File: src/rtl/raw_comb_pkg.sv
// Shared definitions for the raw stream combiner.
//   BUNDLE_W   : width of one SPI bundle word
//   CH_LSB/MSB : position of the channel-ID field inside a bundle word
//   CHIP_CH_W  : bits of the per-chip channel index (32 channels per RHD2132)
//   lane_slice : extracts the channel-ID field from a bundle word
package raw_comb_pkg;

  localparam int BUNDLE_W  = 32;
  localparam int CH_LSB    = 17;
  localparam int CH_MSB    = 28;
  localparam int CH_FLD_W  = CH_MSB - CH_LSB + 1;
  localparam int CHIP_CH_W = 5;

  function automatic logic [CH_FLD_W-1:0] lane_slice(input logic [BUNDLE_W-1:0] bundle);
    return bundle[CH_MSB:CH_LSB];
  endfunction

endpackage

File: src/rtl/raw_comb_sync_fwft_fifo.sv
// Single-clock first-word-fall-through FIFO.
//   clk   : clock
//   flush : synchronous clear of pointers and occupancy (also used as reset)
//   push  : write din; accepted when not full, or when full and popping
//   pop   : consume dout; ignored when empty
//   din   : write data
//   dout  : head word, valid whenever empty=0
//   full  : occupancy == DEPTH
//   empty : occupancy == 0
module sync_fwft_fifo #(
  parameter int DEPTH = 16,
  parameter int WIDTH = 32
) (
  input  logic             clk,
  input  logic             flush,
  input  logic             push,
  input  logic             pop,
  input  logic [WIDTH-1:0] din,
  output logic [WIDTH-1:0] dout,
  output logic             full,
  output logic             empty
);

  localparam int AW = $clog2(DEPTH);

  logic [WIDTH-1:0] mem [DEPTH];
  logic [AW-1:0]    wr_ptr;
  logic [AW-1:0]    rd_ptr;
  logic [AW:0]      count;
  logic             pop_ok;
  logic             push_ok;

  assign empty   = (count == '0);
  assign full    = (count == (AW+1)'(DEPTH));
  assign pop_ok  = pop & ~empty;
  // A full FIFO still takes a write when the head leaves in the same cycle.
  assign push_ok = push & (~full | pop_ok);
  assign dout    = mem[rd_ptr];

  always_ff @(posedge clk) begin
    if (flush) begin
      wr_ptr <= '0;
      rd_ptr <= '0;
      count  <= '0;
    end else begin
      if (push_ok) wr_ptr <= wr_ptr + AW'(1);
      if (pop_ok)  rd_ptr <= rd_ptr + AW'(1);
      case ({push_ok, pop_ok})
        2'b10:   count <= count + (AW+1)'(1);
        2'b01:   count <= count - (AW+1)'(1);
        default: count <= count;
      endcase
    end
  end

  always_ff @(posedge clk) begin
    if (push_ok) mem[wr_ptr] <= din;
  end

endmodule

File: src/rtl/raw_comb_nstream.sv
// Combines one-hot-tagged SPI bundle words from NUM_STREAMS Intan streams
// into one wide beat per sample slot.
//   bus_clk     : sole clock
//   reset       : synchronous, active-high
//   stream_en   : per-lane enable; a disabled lane is flushed and outputs zero
//   clr_status  : pulse clearing overflow, misalign and beat_cnt
//   in_streamno : one-hot (or multi-hot broadcast) write strobe per stream
//   in_bundle   : SPI bundle word (data in [DATA_W-1:0], channel in [28:17])
//   out_ready   : downstream ready
//   out_valid   : combined beat valid
//   out_data    : lane k at [k*DATA_W +: DATA_W]
//   out_ch      : lane k at [k*CH_W +: CH_W]
//   overflow    : sticky per-stream write-dropped flag
//   misalign    : sticky chip-channel disagreement flag
//   beat_cnt    : beats accepted downstream (wraps)
module raw_comb_nstream
  import raw_comb_pkg::*;
#(
  parameter int NUM_STREAMS = 5,
  parameter int FIFO_DEPTH  = 16,
  parameter int DATA_W      = 16,
  parameter int CH_W        = 12
) (
  input  logic                          bus_clk,
  input  logic                          reset,
  input  logic [NUM_STREAMS-1:0]        stream_en,
  input  logic                          clr_status,
  input  logic [NUM_STREAMS-1:0]        in_streamno,
  input  logic [BUNDLE_W-1:0]           in_bundle,
  input  logic                          out_ready,
  output logic                          out_valid,
  output logic [NUM_STREAMS*DATA_W-1:0] out_data,
  output logic [NUM_STREAMS*CH_W-1:0]   out_ch,
  output logic [NUM_STREAMS-1:0]        overflow,
  output logic                          misalign,
  output logic [31:0]                   beat_cnt
);

  logic [NUM_STREAMS-1:0] wr_req;
  logic [NUM_STREAMS-1:0] pop;
  logic [NUM_STREAMS-1:0] full;
  logic [NUM_STREAMS-1:0] empty;
  logic [NUM_STREAMS-1:0] ovf_evt;
  logic [BUNDLE_W-1:0]    dout [NUM_STREAMS];
  logic [CH_FLD_W-1:0]    lane_ch_p0 [NUM_STREAMS];

  logic                          fire_p0;
  logic                          mis_p0;
  logic                          accept;
  logic [NUM_STREAMS*DATA_W-1:0] data_p0;
  logic [NUM_STREAMS*CH_W-1:0]   ch_p0;

  assign wr_req  = in_streamno & stream_en;
  assign pop     = fire_p0 ? stream_en : '0;
  assign ovf_evt = wr_req & full & ~pop;
  assign accept  = out_valid & out_ready;

  for (genvar k = 0; k < NUM_STREAMS; k++) begin : g_lane
    logic unused_lane;

    // Disabled lanes are held flushed so stale words never reappear on re-enable.
    sync_fwft_fifo #(
      .DEPTH (FIFO_DEPTH),
      .WIDTH (BUNDLE_W)
    ) u_fifo (
      .clk   (bus_clk),
      .flush (reset | ~stream_en[k]),
      .push  (wr_req[k]),
      .pop   (pop[k]),
      .din   (in_bundle),
      .dout  (dout[k]),
      .full  (full[k]),
      .empty (empty[k])
    );

    assign lane_ch_p0[k] = lane_slice(dout[k]);
    assign unused_lane   = ^dout[k];
  end

  // Stage p0: combine decision, lane muxing and alignment check on FIFO heads.
  always_comb begin
    logic                 ref_found;
    logic [CHIP_CH_W-1:0] ref_ch;
    logic                 all_ready;

    all_ready = &(~empty | ~stream_en);
    fire_p0   = (|stream_en) & all_ready & (~out_valid | out_ready);

    data_p0   = '0;
    ch_p0     = '0;
    ref_found = 1'b0;
    ref_ch    = '0;
    mis_p0    = 1'b0;
    for (int k = 0; k < NUM_STREAMS; k++) begin
      if (stream_en[k]) begin
        data_p0[k*DATA_W +: DATA_W] = dout[k][DATA_W-1:0];
        ch_p0[k*CH_W +: CH_W]       = CH_W'(lane_ch_p0[k]);
        // Lowest-indexed enabled lane is the reference chip channel.
        if (!ref_found) begin
          ref_found = 1'b1;
          ref_ch    = lane_ch_p0[k][CHIP_CH_W-1:0];
        end else if (lane_ch_p0[k][CHIP_CH_W-1:0] != ref_ch) begin
          mis_p0 = 1'b1;
        end
      end
    end
  end

  // Stage p1: output register, holds while out_valid and not out_ready.
  always_ff @(posedge bus_clk) begin
    if (reset) begin
      out_valid <= 1'b0;
      out_data  <= '0;
      out_ch    <= '0;
    end else if (fire_p0) begin
      out_valid <= 1'b1;
      out_data  <= data_p0;
      out_ch    <= ch_p0;
    end else if (out_ready) begin
      out_valid <= 1'b0;
    end
  end

  // Status: set/increment events take priority over clr_status.
  always_ff @(posedge bus_clk) begin
    if (reset) begin
      overflow <= '0;
      misalign <= 1'b0;
      beat_cnt <= '0;
    end else begin
      overflow <= (clr_status ? '0 : overflow) | ovf_evt;

      if (fire_p0 && mis_p0) misalign <= 1'b1;
      else if (clr_status)   misalign <= 1'b0;

      if (clr_status)  beat_cnt <= accept ? 32'd1 : 32'd0;
      else if (accept) beat_cnt <= beat_cnt + 32'd1;
    end
  end

endmodule
File: config.mk
export PLATFORM = asap7
export DESIGN_NAME = raw_comb_nstream
export DESIGN_NICKNAME = d
export VERILOG_FILES = /design/src/rtl/raw_comb_pkg.sv /design/src/rtl/raw_comb_sync_fwft_fifo.sv /design/src/rtl/raw_comb_nstream.sv
export SDC_FILE = /design/constraint.sdc
export NUM_CORES = 2
export LEC_CHECK = 0
export BUFFER_PORTS_ARGS = -buffer_cell BUFx4_ASAP7_75t_R
export CAP_MARGIN = 5
export CORE_MARGIN = 3
export CORE_UTILIZATION = 37
export CORNER = BC
export CTS_BUF_LIST = BUFx16f_ASAP7_75t_R
export DETAILED_ROUTE_END_ITERATION = 6
export GPL_TIMING_DRIVEN = 0
export SYNTH_ARGS = -nofsm -noshare
export SYNTH_HDL_FRONTEND = slang
export SYNTH_SLANG_ARGS = --single-unit
File: constraint.sdc
# times in ps, capacitances in fF
create_clock -name bus_clk -period 900 [get_ports bus_clk]
set_input_delay 180 -clock bus_clk [delete_from_list [all_inputs] [get_ports bus_clk]]
set_output_delay 180 -clock bus_clk [all_outputs]
set_load 1 [all_outputs]
======== Yosys cells after proc, flatten, opt, wreduce, memory -nomap -nowiden ========
Memories as Yosys holds them, arrays and structs flattened. A register that Yosys moved wholly into a read port is not among the register bits.
Index checks and enable logic that the tools add are counted.
storage, ports and cells
  flip-flop bits (word level) ............. 244
  RAM bits ................................ 2560
  input bits .............................. 46
  output and inout bits ................... 179
  memories ................................ 5
cells by class
  add/sub/neg operators ................... 21
  eq/ne operators ......................... 19
  multiplexer cells ....................... 67
  bitwise operators ....................... 48
  reductions and logical operators ........ 16
memory list
  name                  depth  width  rd ports  clocked after Yosys merged registers in  write ports  RTL line                       source
  g_lane[0].u_fifo.mem  16     32     1         1                                        1            raw_comb_sync_fwft_fifo.sv:26  logic [WIDTH-1:0] mem [DEPTH];
  g_lane[1].u_fifo.mem  16     32     1         1                                        1            raw_comb_sync_fwft_fifo.sv:26
  g_lane[2].u_fifo.mem  16     32     1         1                                        1            raw_comb_sync_fwft_fifo.sv:26
  g_lane[3].u_fifo.mem  16     32     1         1                                        1            raw_comb_sync_fwft_fifo.sv:26
  g_lane[4].u_fifo.mem  16     32     1         1                                        1            raw_comb_sync_fwft_fifo.sv:26
operator list
  operator               number
  $mux 16                5
  $mux 32                2
  $mux 12                5
  $pmux 5 s2             5
  $mux 5                 9
  $add 4x1->4 const B    10
  $mux 4                 10
  $add 32x1->32 const B  1
  $mux 1                 31
  $add 5x1->5 const B    5
  $eq 5x5->1 const B     5
  $logic_not 5->1        5
  $sub 5x1->5 const B    5
  $ne 5x5->1             4
  $not 1->1              16
  $reduce_bool 2->1      8
  $and 5x5->5            3
  $not 5->5              3
  $and 1x1->1            13
  $or 1x1->1             11
  $eq 2x1->1 const B     5
  $eq 2x2->1 const B     5
  $or 5x5->5             2
  $reduce_and 5->1       1
  other kinds (2)        2

======== Depth between registers and ports, before layout ========
  depth in word-level cells ............... 16
  gate-level depth with buffers ........... 14
  gate-level depth less buffers ........... 12

======== Cells and area by module ========
A second synthesis with hierarchy kept.
unflattened totals
  cells, all modules ...................... 15316
  area, all modules ....................... 1920.128 um^2
by module, submodules not included
  module                                 instances  cells each  area an instance (um^2)
  sync_fwft_fifo (g_lane[2].u_fifo ...)  2          2860        359.645
  sync_fwft_fifo (g_lane[1].u_fifo)      1          2861        359.791
  sync_fwft_fifo (g_lane[4].u_fifo)      1          2862        359.718
  sync_fwft_fifo (g_lane[0].u_fifo)      1          2861        359.280
  raw_comb_nstream                       1          1012        122.049

======== Worst setup path before layout ========
No wires, ideal clock.
  kind .................................... input to register
  start ................................... input stream_en[4]
  end ..................................... register g_lane[2].u_fifo.count[3]
  setup time .............................. 15.0 ps
  arrival ................................. 446.1 ps
  slack ................................... 438.8 ps
  stages on the path ...................... 13
  cell sequence ........................... BUFx2 > AO33x2 > OR2x6 > OR3x1 > BUFx2 > NOR2x1 > FAx1 > INVx1 > FAx1 > AND4x1 > AO21x1 > XNOR2x2 > AND2x2
on the way
  longest elaborated chain between the ends .. 11
  elaborated cells between the ends (all ways) .. 14
  those cells by class .................... eq/ne: 2; mux: 2; bitwise: 7; reduce/logical: 3
ends and longest elaborated chain
  element                                          RTL line                       source
  start, declared                                  raw_comb_nstream.sv:26         input logic [NUM_STREAMS-1:0] stream_en,
  $not 5->5                                        raw_comb_nstream.sv:86         all_ready = &(~empty | ~stream_en);
  $or 5x5->5                                       raw_comb_nstream.sv:86
  $reduce_and 5->1                                 raw_comb_nstream.sv:86
  $and 1x1->1 (*) (2 in a row)                     raw_comb_nstream.sv:87         fire_p0 = (|stream_en) & all_ready & (~out_valid | out_ready);
  $mux 5 (*)                                       raw_comb_nstream.sv:54         assign pop = fire_p0 ? stream_en : '0;
  $and 1x1->1 (*)                                  raw_comb_sync_fwft_fifo.sv:35  assign pop_ok = pop & ~empty;
  $or 1x1->1                                       raw_comb_sync_fwft_fifo.sv:37  assign push_ok = push & (~full | pop_ok);
  $and 1x1->1                                      raw_comb_sync_fwft_fifo.sv:37
  $eq 2x1->1 or $eq 2x2->1 (tied branches)         raw_comb_sync_fwft_fifo.sv:48  case ({push_ok, pop_ok})
  $pmux 5 s2 or $reduce_bool 2->1 (tied branches)  n/a
  end signal, assigned                             raw_comb_sync_fwft_fifo.sv:49  2'b10: count <= count + (AW+1)'(1);
  end signal, assigned                             raw_comb_sync_fwft_fifo.sv:50  2'b01: count <= count - (AW+1)'(1);
  end signal, assigned                             raw_comb_sync_fwft_fifo.sv:51  default: count <= count;
  end, declared                                    raw_comb_sync_fwft_fifo.sv:29  logic [AW:0] count;
Every way passes the cells marked *; elsewhere a longest branch is shown, timed or not.
A chain may end at the register's enable or synchronous reset.

======== Worst setup path in the final report ========
  start ................................... input stream_en[0]
  end ..................................... memory g_lane[4].u_fifo.mem[5][10]
on the way
  longest elaborated chain between the ends .. 11
  elaborated cells between the ends (all ways) .. 12
  those cells by class .................... mux: 3; bitwise: 7; reduce/logical: 2
ends and longest elaborated chain
  element                           RTL line                       source
  $not 5->5                         raw_comb_nstream.sv:86
  $or 5x5->5                        raw_comb_nstream.sv:86
  $reduce_and 5->1                  raw_comb_nstream.sv:86
  $and 1x1->1 (*) (2 in a row)      raw_comb_nstream.sv:87
  $mux 5 (*)                        raw_comb_nstream.sv:54
  $and 1x1->1 (*)                   raw_comb_sync_fwft_fifo.sv:35
  $or 1x1->1 (*)                    raw_comb_sync_fwft_fifo.sv:37
  $and 1x1->1 (*)                   raw_comb_sync_fwft_fifo.sv:37
  $mux 1 (*)                        raw_comb_sync_fwft_fifo.sv:57  if (push_ok) mem[wr_ptr] <= din;
  $mux 1 (not written as such) (*)  raw_comb_sync_fwft_fifo.sv:57
  end, declared                     raw_comb_sync_fwft_fifo.sv:26
Marks and branches as above.

==> results.json <==
{
  "status": "completed",
  "hold_path.class": "reg -> reg",
  "reg2reg_depth": 12,
  "placedCellCount": 14420,
  "dp_hpwl_um": 38670,
  "min_from": "g_lane[0].u_fifo.rd_ptr[2]",
  "path_class": "in -> reg",
  "slowest_stage": "OR3x2",
  "n_fill_cell": 22220,
  "sw_frac_of_total": 0.2501,
  "dr_total_vias": 123000,
  "root_buffer": "BUFx16f",
  "hold_viol_final": 0,
  "clockBufferDepth": 4,
  "min_period_over_period": 0.4735,
  "finalClockSkew_ps": 12.57,
  "cts_tree": "built",
  "hold_depth": 2,
  "die-area_um2": 5374,
  "slowest_delay_ps": 33,
  "m2_length_um": 20750,
  "ys_warn_count": 1,
  "fin_setup_tns_ps": 0,
  "max_cap_violations": 0,
  "grt_first_pass_wirelength_um": 72020,
  "worstPathCellList": "BUFx4 -> BUFx3 -> AND3x1 -> OR3x2 -> NOR2x2 -> OR3x2 -> AND3x1 -> BUFx3 -> AND3x1 -> AND3x1 -> BUFx6f -> BUFx2 -> AO21x1",
  "yosysTopAreaCell": "DFFHQNx1",
  "stdcell_count": 14670,
  "seq_area_frac_synth": 0.4356,
  "drt_wl_total_um": 53250,
  "rsz0062_at_grt": "false",
  "rows": 248,
  "crit_path_end_kind": "flip-flop",
  "yosys-top-cells-area": "DFFHQNx1 44%, AO21x1 14%, NOR2x1 12%",
  "rr_startpoint": "g_lane[3].u_fifo.count[3]",
  "vias_per_cell": 8.383,
  "crit_path_frequent_cell": "AND3x1",
  "min_period_ps": 426.2,
  "num_io_pins": 225,
  "port_buffers": 190,
  "crit_arrival_ps": 511,
  "final_nets": 13880,
  "drc": 0,
  "post-cts-setup-buffers": 0,
  "cts_resized": 0,
  "max_freq_ghz": 2.347,
  "drv_slew": 0,
  "route.m4.wl_um": 6076,
  "grt_usage": 0.1129,
  "gp_congestion": 0.6323,
  "postSynthCellCount": 13490,
  "netlist_area_um2": 1676,
  "p_switching_mw": 2.166,
  "p_total_mw": 8.660,
  "setup_viol": 0,
  "r2r_end": "g_lane[4].u_fifo.mem[5][10]",
  "areaGrowthSynthToFinish_pct": 5.799,
  "worst_ir_drop_vdd_v": 0.002397,
  "p_int_mw": 6.492,
  "clk_latency_ps": 102,
  "die_y_um": 73.31,
  "syn_nets": 13540,
  "h-tree-depth": 4,
  "overflow": 0,
  "pwr-share-seq": 0.529,
  "avgSynthCellArea_um2": 0.1243,
  "p_per_area_nw_per_um2": 4883,
  "die_w_um": 73.31,
  "drive_gt1_frac": 0.2720,
  "path_max_fanout": 10,
  "yosysUniqueCellTypes": 44,
  "yosys_register_bits": 2504,
  "clkPwrFrac": 0.369,
  "clk_pin_slew_ps": 20,
  "p_leak_nw": 1239,
  "rrSetupSlack_ps": 527,
  "n_antenna_cell": 0,
  "hold_buffers": 0,
  "max_slew.worst_pin.slew_ps": 161.1,
  "drtIter0Drc": 2945,
  "start_kind": "input port",
  "grt_max_degree": 26,
  "post_drt_wl_per_cell_um": 3.630,
  "power_frac_comb": 0.102,
  "initial_core_util": 0.3721,
  "first_pass_iters": 6,
  "drtAntennaViolNets": 0,
  "core_um2": 4505,
  "grt_pass1_vias": 101900,
  "routed-wl-m3_um": 24840,
  "worstPathRequired_ps": 985,
  "numCtsBuffers": 143,
  "synth_top_area_frac": 0.4356,
  "cts_sinks": 2504,
  "maxSlewHeadroom": 0.4967
}
-- cells by family after synthesis --
kind of cell	synth area share
compound gates	0.2303
xor+xnor	0.005749
fa+ha+maj	0.001218
buf+inv	0.08249
flops	0.4356
simple gates	0.2447
-- flip-flops by register name, summed over array words and instances, names as in the netlist, named ones only --
register / count
misalign: 1
g_lane.u_fifo.mem: 2240
out_valid: 1
g_lane.u_fifo.rd_ptr: 20
out_data: 80
out_ch: 60
g_lane.u_fifo.wr_ptr: 20
g_lane.u_fifo.count: 25
beat_cnt: 32
overflow: 5
-- cells in the mapped netlist --
library cell	instances
AO32x1	7
AO33x2	4
OR2x2	262
AND2x4	1
BUFx4f	14
AOI21x1	21
OR3x2	5
OA21x2	314
AND5x1	15
OA33x2	1
OR5x1	15
AND3x1	247
OR2x6	1
OR3x4	4
INVx1	960
AO222x2	2
OA31x2	1
DFFHQNx1	2504
BUFx2	1108
AO221x1	6
BUFx6f	26
NOR2x2	1
NAND2x1	790
NOR2x1	2226
FAx1	10
OR3x1	428
AO211x2	1
OAI22x1	11
INVx2	2
OA211x2	833
OAI21x1	26
AOI22x1	17
XOR2x2	14
XNOR2x1	1
AOI221x1	2
AND3x2	2
AO22x1	10
AND4x1	25
AO21x1	2770
NAND3x1	5
OR4x1	20
XNOR2x2	45
AND2x2	615
BUFx3	114
-- metrics by stage --
stage | util | setup slack [ps] | cell area [um^2] | hold WS (ps)
floorplan | - | 438.8 | 1676 | 43.29
global placement | 0.3812 | 371.8 | 1718 | 44.32
detailed placement | 0.3812 | 372.6 | 1718 | 44.47
CTS | 0.3937 | 496.4 | 1774 | 44.88
global route | 0.3937 | 468.6 | 1774 | 45.47
finish | 0.3937 | 473.8 | 1774 | 42.57
-- routing by layer --
layer  global-route usage  vias up  share of wire
M6                      0        2              0
M4                0.03566      667           0.11
M5                0.02193        2          0.030
M7                      0        -       0.000056
M1                      -    44800              -
M3                 0.2246     7577           0.47
M2                 0.2667    69910           0.39
-- layout by cell type (no fill, tap or decap), types with 15 or more instances in the layout --
| cell type | count |
|---|---|
| AND4x1 | 25 |
| BUFx3 | 114 |
| BUFx4 | 190 |
| INVx3 | 16 |
| OR4x1 | 20 |
| BUFx16f | 152 |
| OA211x2 | 833 |
| OA21x2 | 314 |
| BUFx2 | 1108 |
| AOI21x1 | 21 |
| XNOR2x2 | 45 |
| INVx2 | 51 |
| AND5x1 | 15 |
| BUFx6f | 26 |
| AND2x2 | 615 |
| AO21x1 | 2770 |
| OR3x1 | 428 |
| NOR2x1 | 2226 |
| DFFHQNx1 | 2504 |
| AND3x1 | 247 |
| NAND2x1 | 790 |
| OR2x2 | 262 |
| OR5x1 | 15 |
| INVx1 | 979 |
| OAI21x1 | 26 |
| AOI22x1 | 17 |
-- critical path: cells and delay by family --
| family | cells | cell delay (ps) |
|---|---|---|
| and+or+nand+nor | 7 | 175 |
| buffers and inverters | 5 | 117 |
| AOI/OAI and AO/OA | 1 | 19 |
-- final cells by class --
type	instances	area, um^2	area share
clock inverter	94	7.319	0.004127
timing repair buffer	190	19.39	0.01093
inverter	962	42.11	0.02374
tap	746	21.75	0.01227
clock buffer	152	48.76	0.02749
buffer	1262	96.17	0.05422
sequential	2504	730.2	0.4117
multi-input combinational	8758	807.9	0.4555
-- worst max-delay path by stage --
stage / start / end / slack (ps) / cells after the start
after floorplan: stream_en[4] / g_lane[2].u_fifo.count[3] / 439 / 13
after global placement: stream_en[0] / out_data[30] / 372 / 10
after detailed placement: stream_en[0] / out_data[30] / 373 / 10
after CTS: stream_en[0] / out_data[30] / 496 / 10
after global routing: stream_en[0] / out_data[30] / 469 / 10
final: stream_en[0] / g_lane[4].u_fifo.mem[5][10] / 474 / 13
-- power by group through the flow --
stage | registers (mW) | logic, mW | clock network, mW
2_1_floorplan | 4.72 | 0.715 | 0
3_3_place_gp | 4.73 | 0.872 | 0
3_5_place_dp | 4.73 | 0.874 | 0
4_1_cts | 4.59 | 0.878 | 3.19
5_1_grt | 4.59 | 0.917 | 3.31
6_report | 4.58 | 0.884 | 3.19
Power figures use the tool's default switching activity.
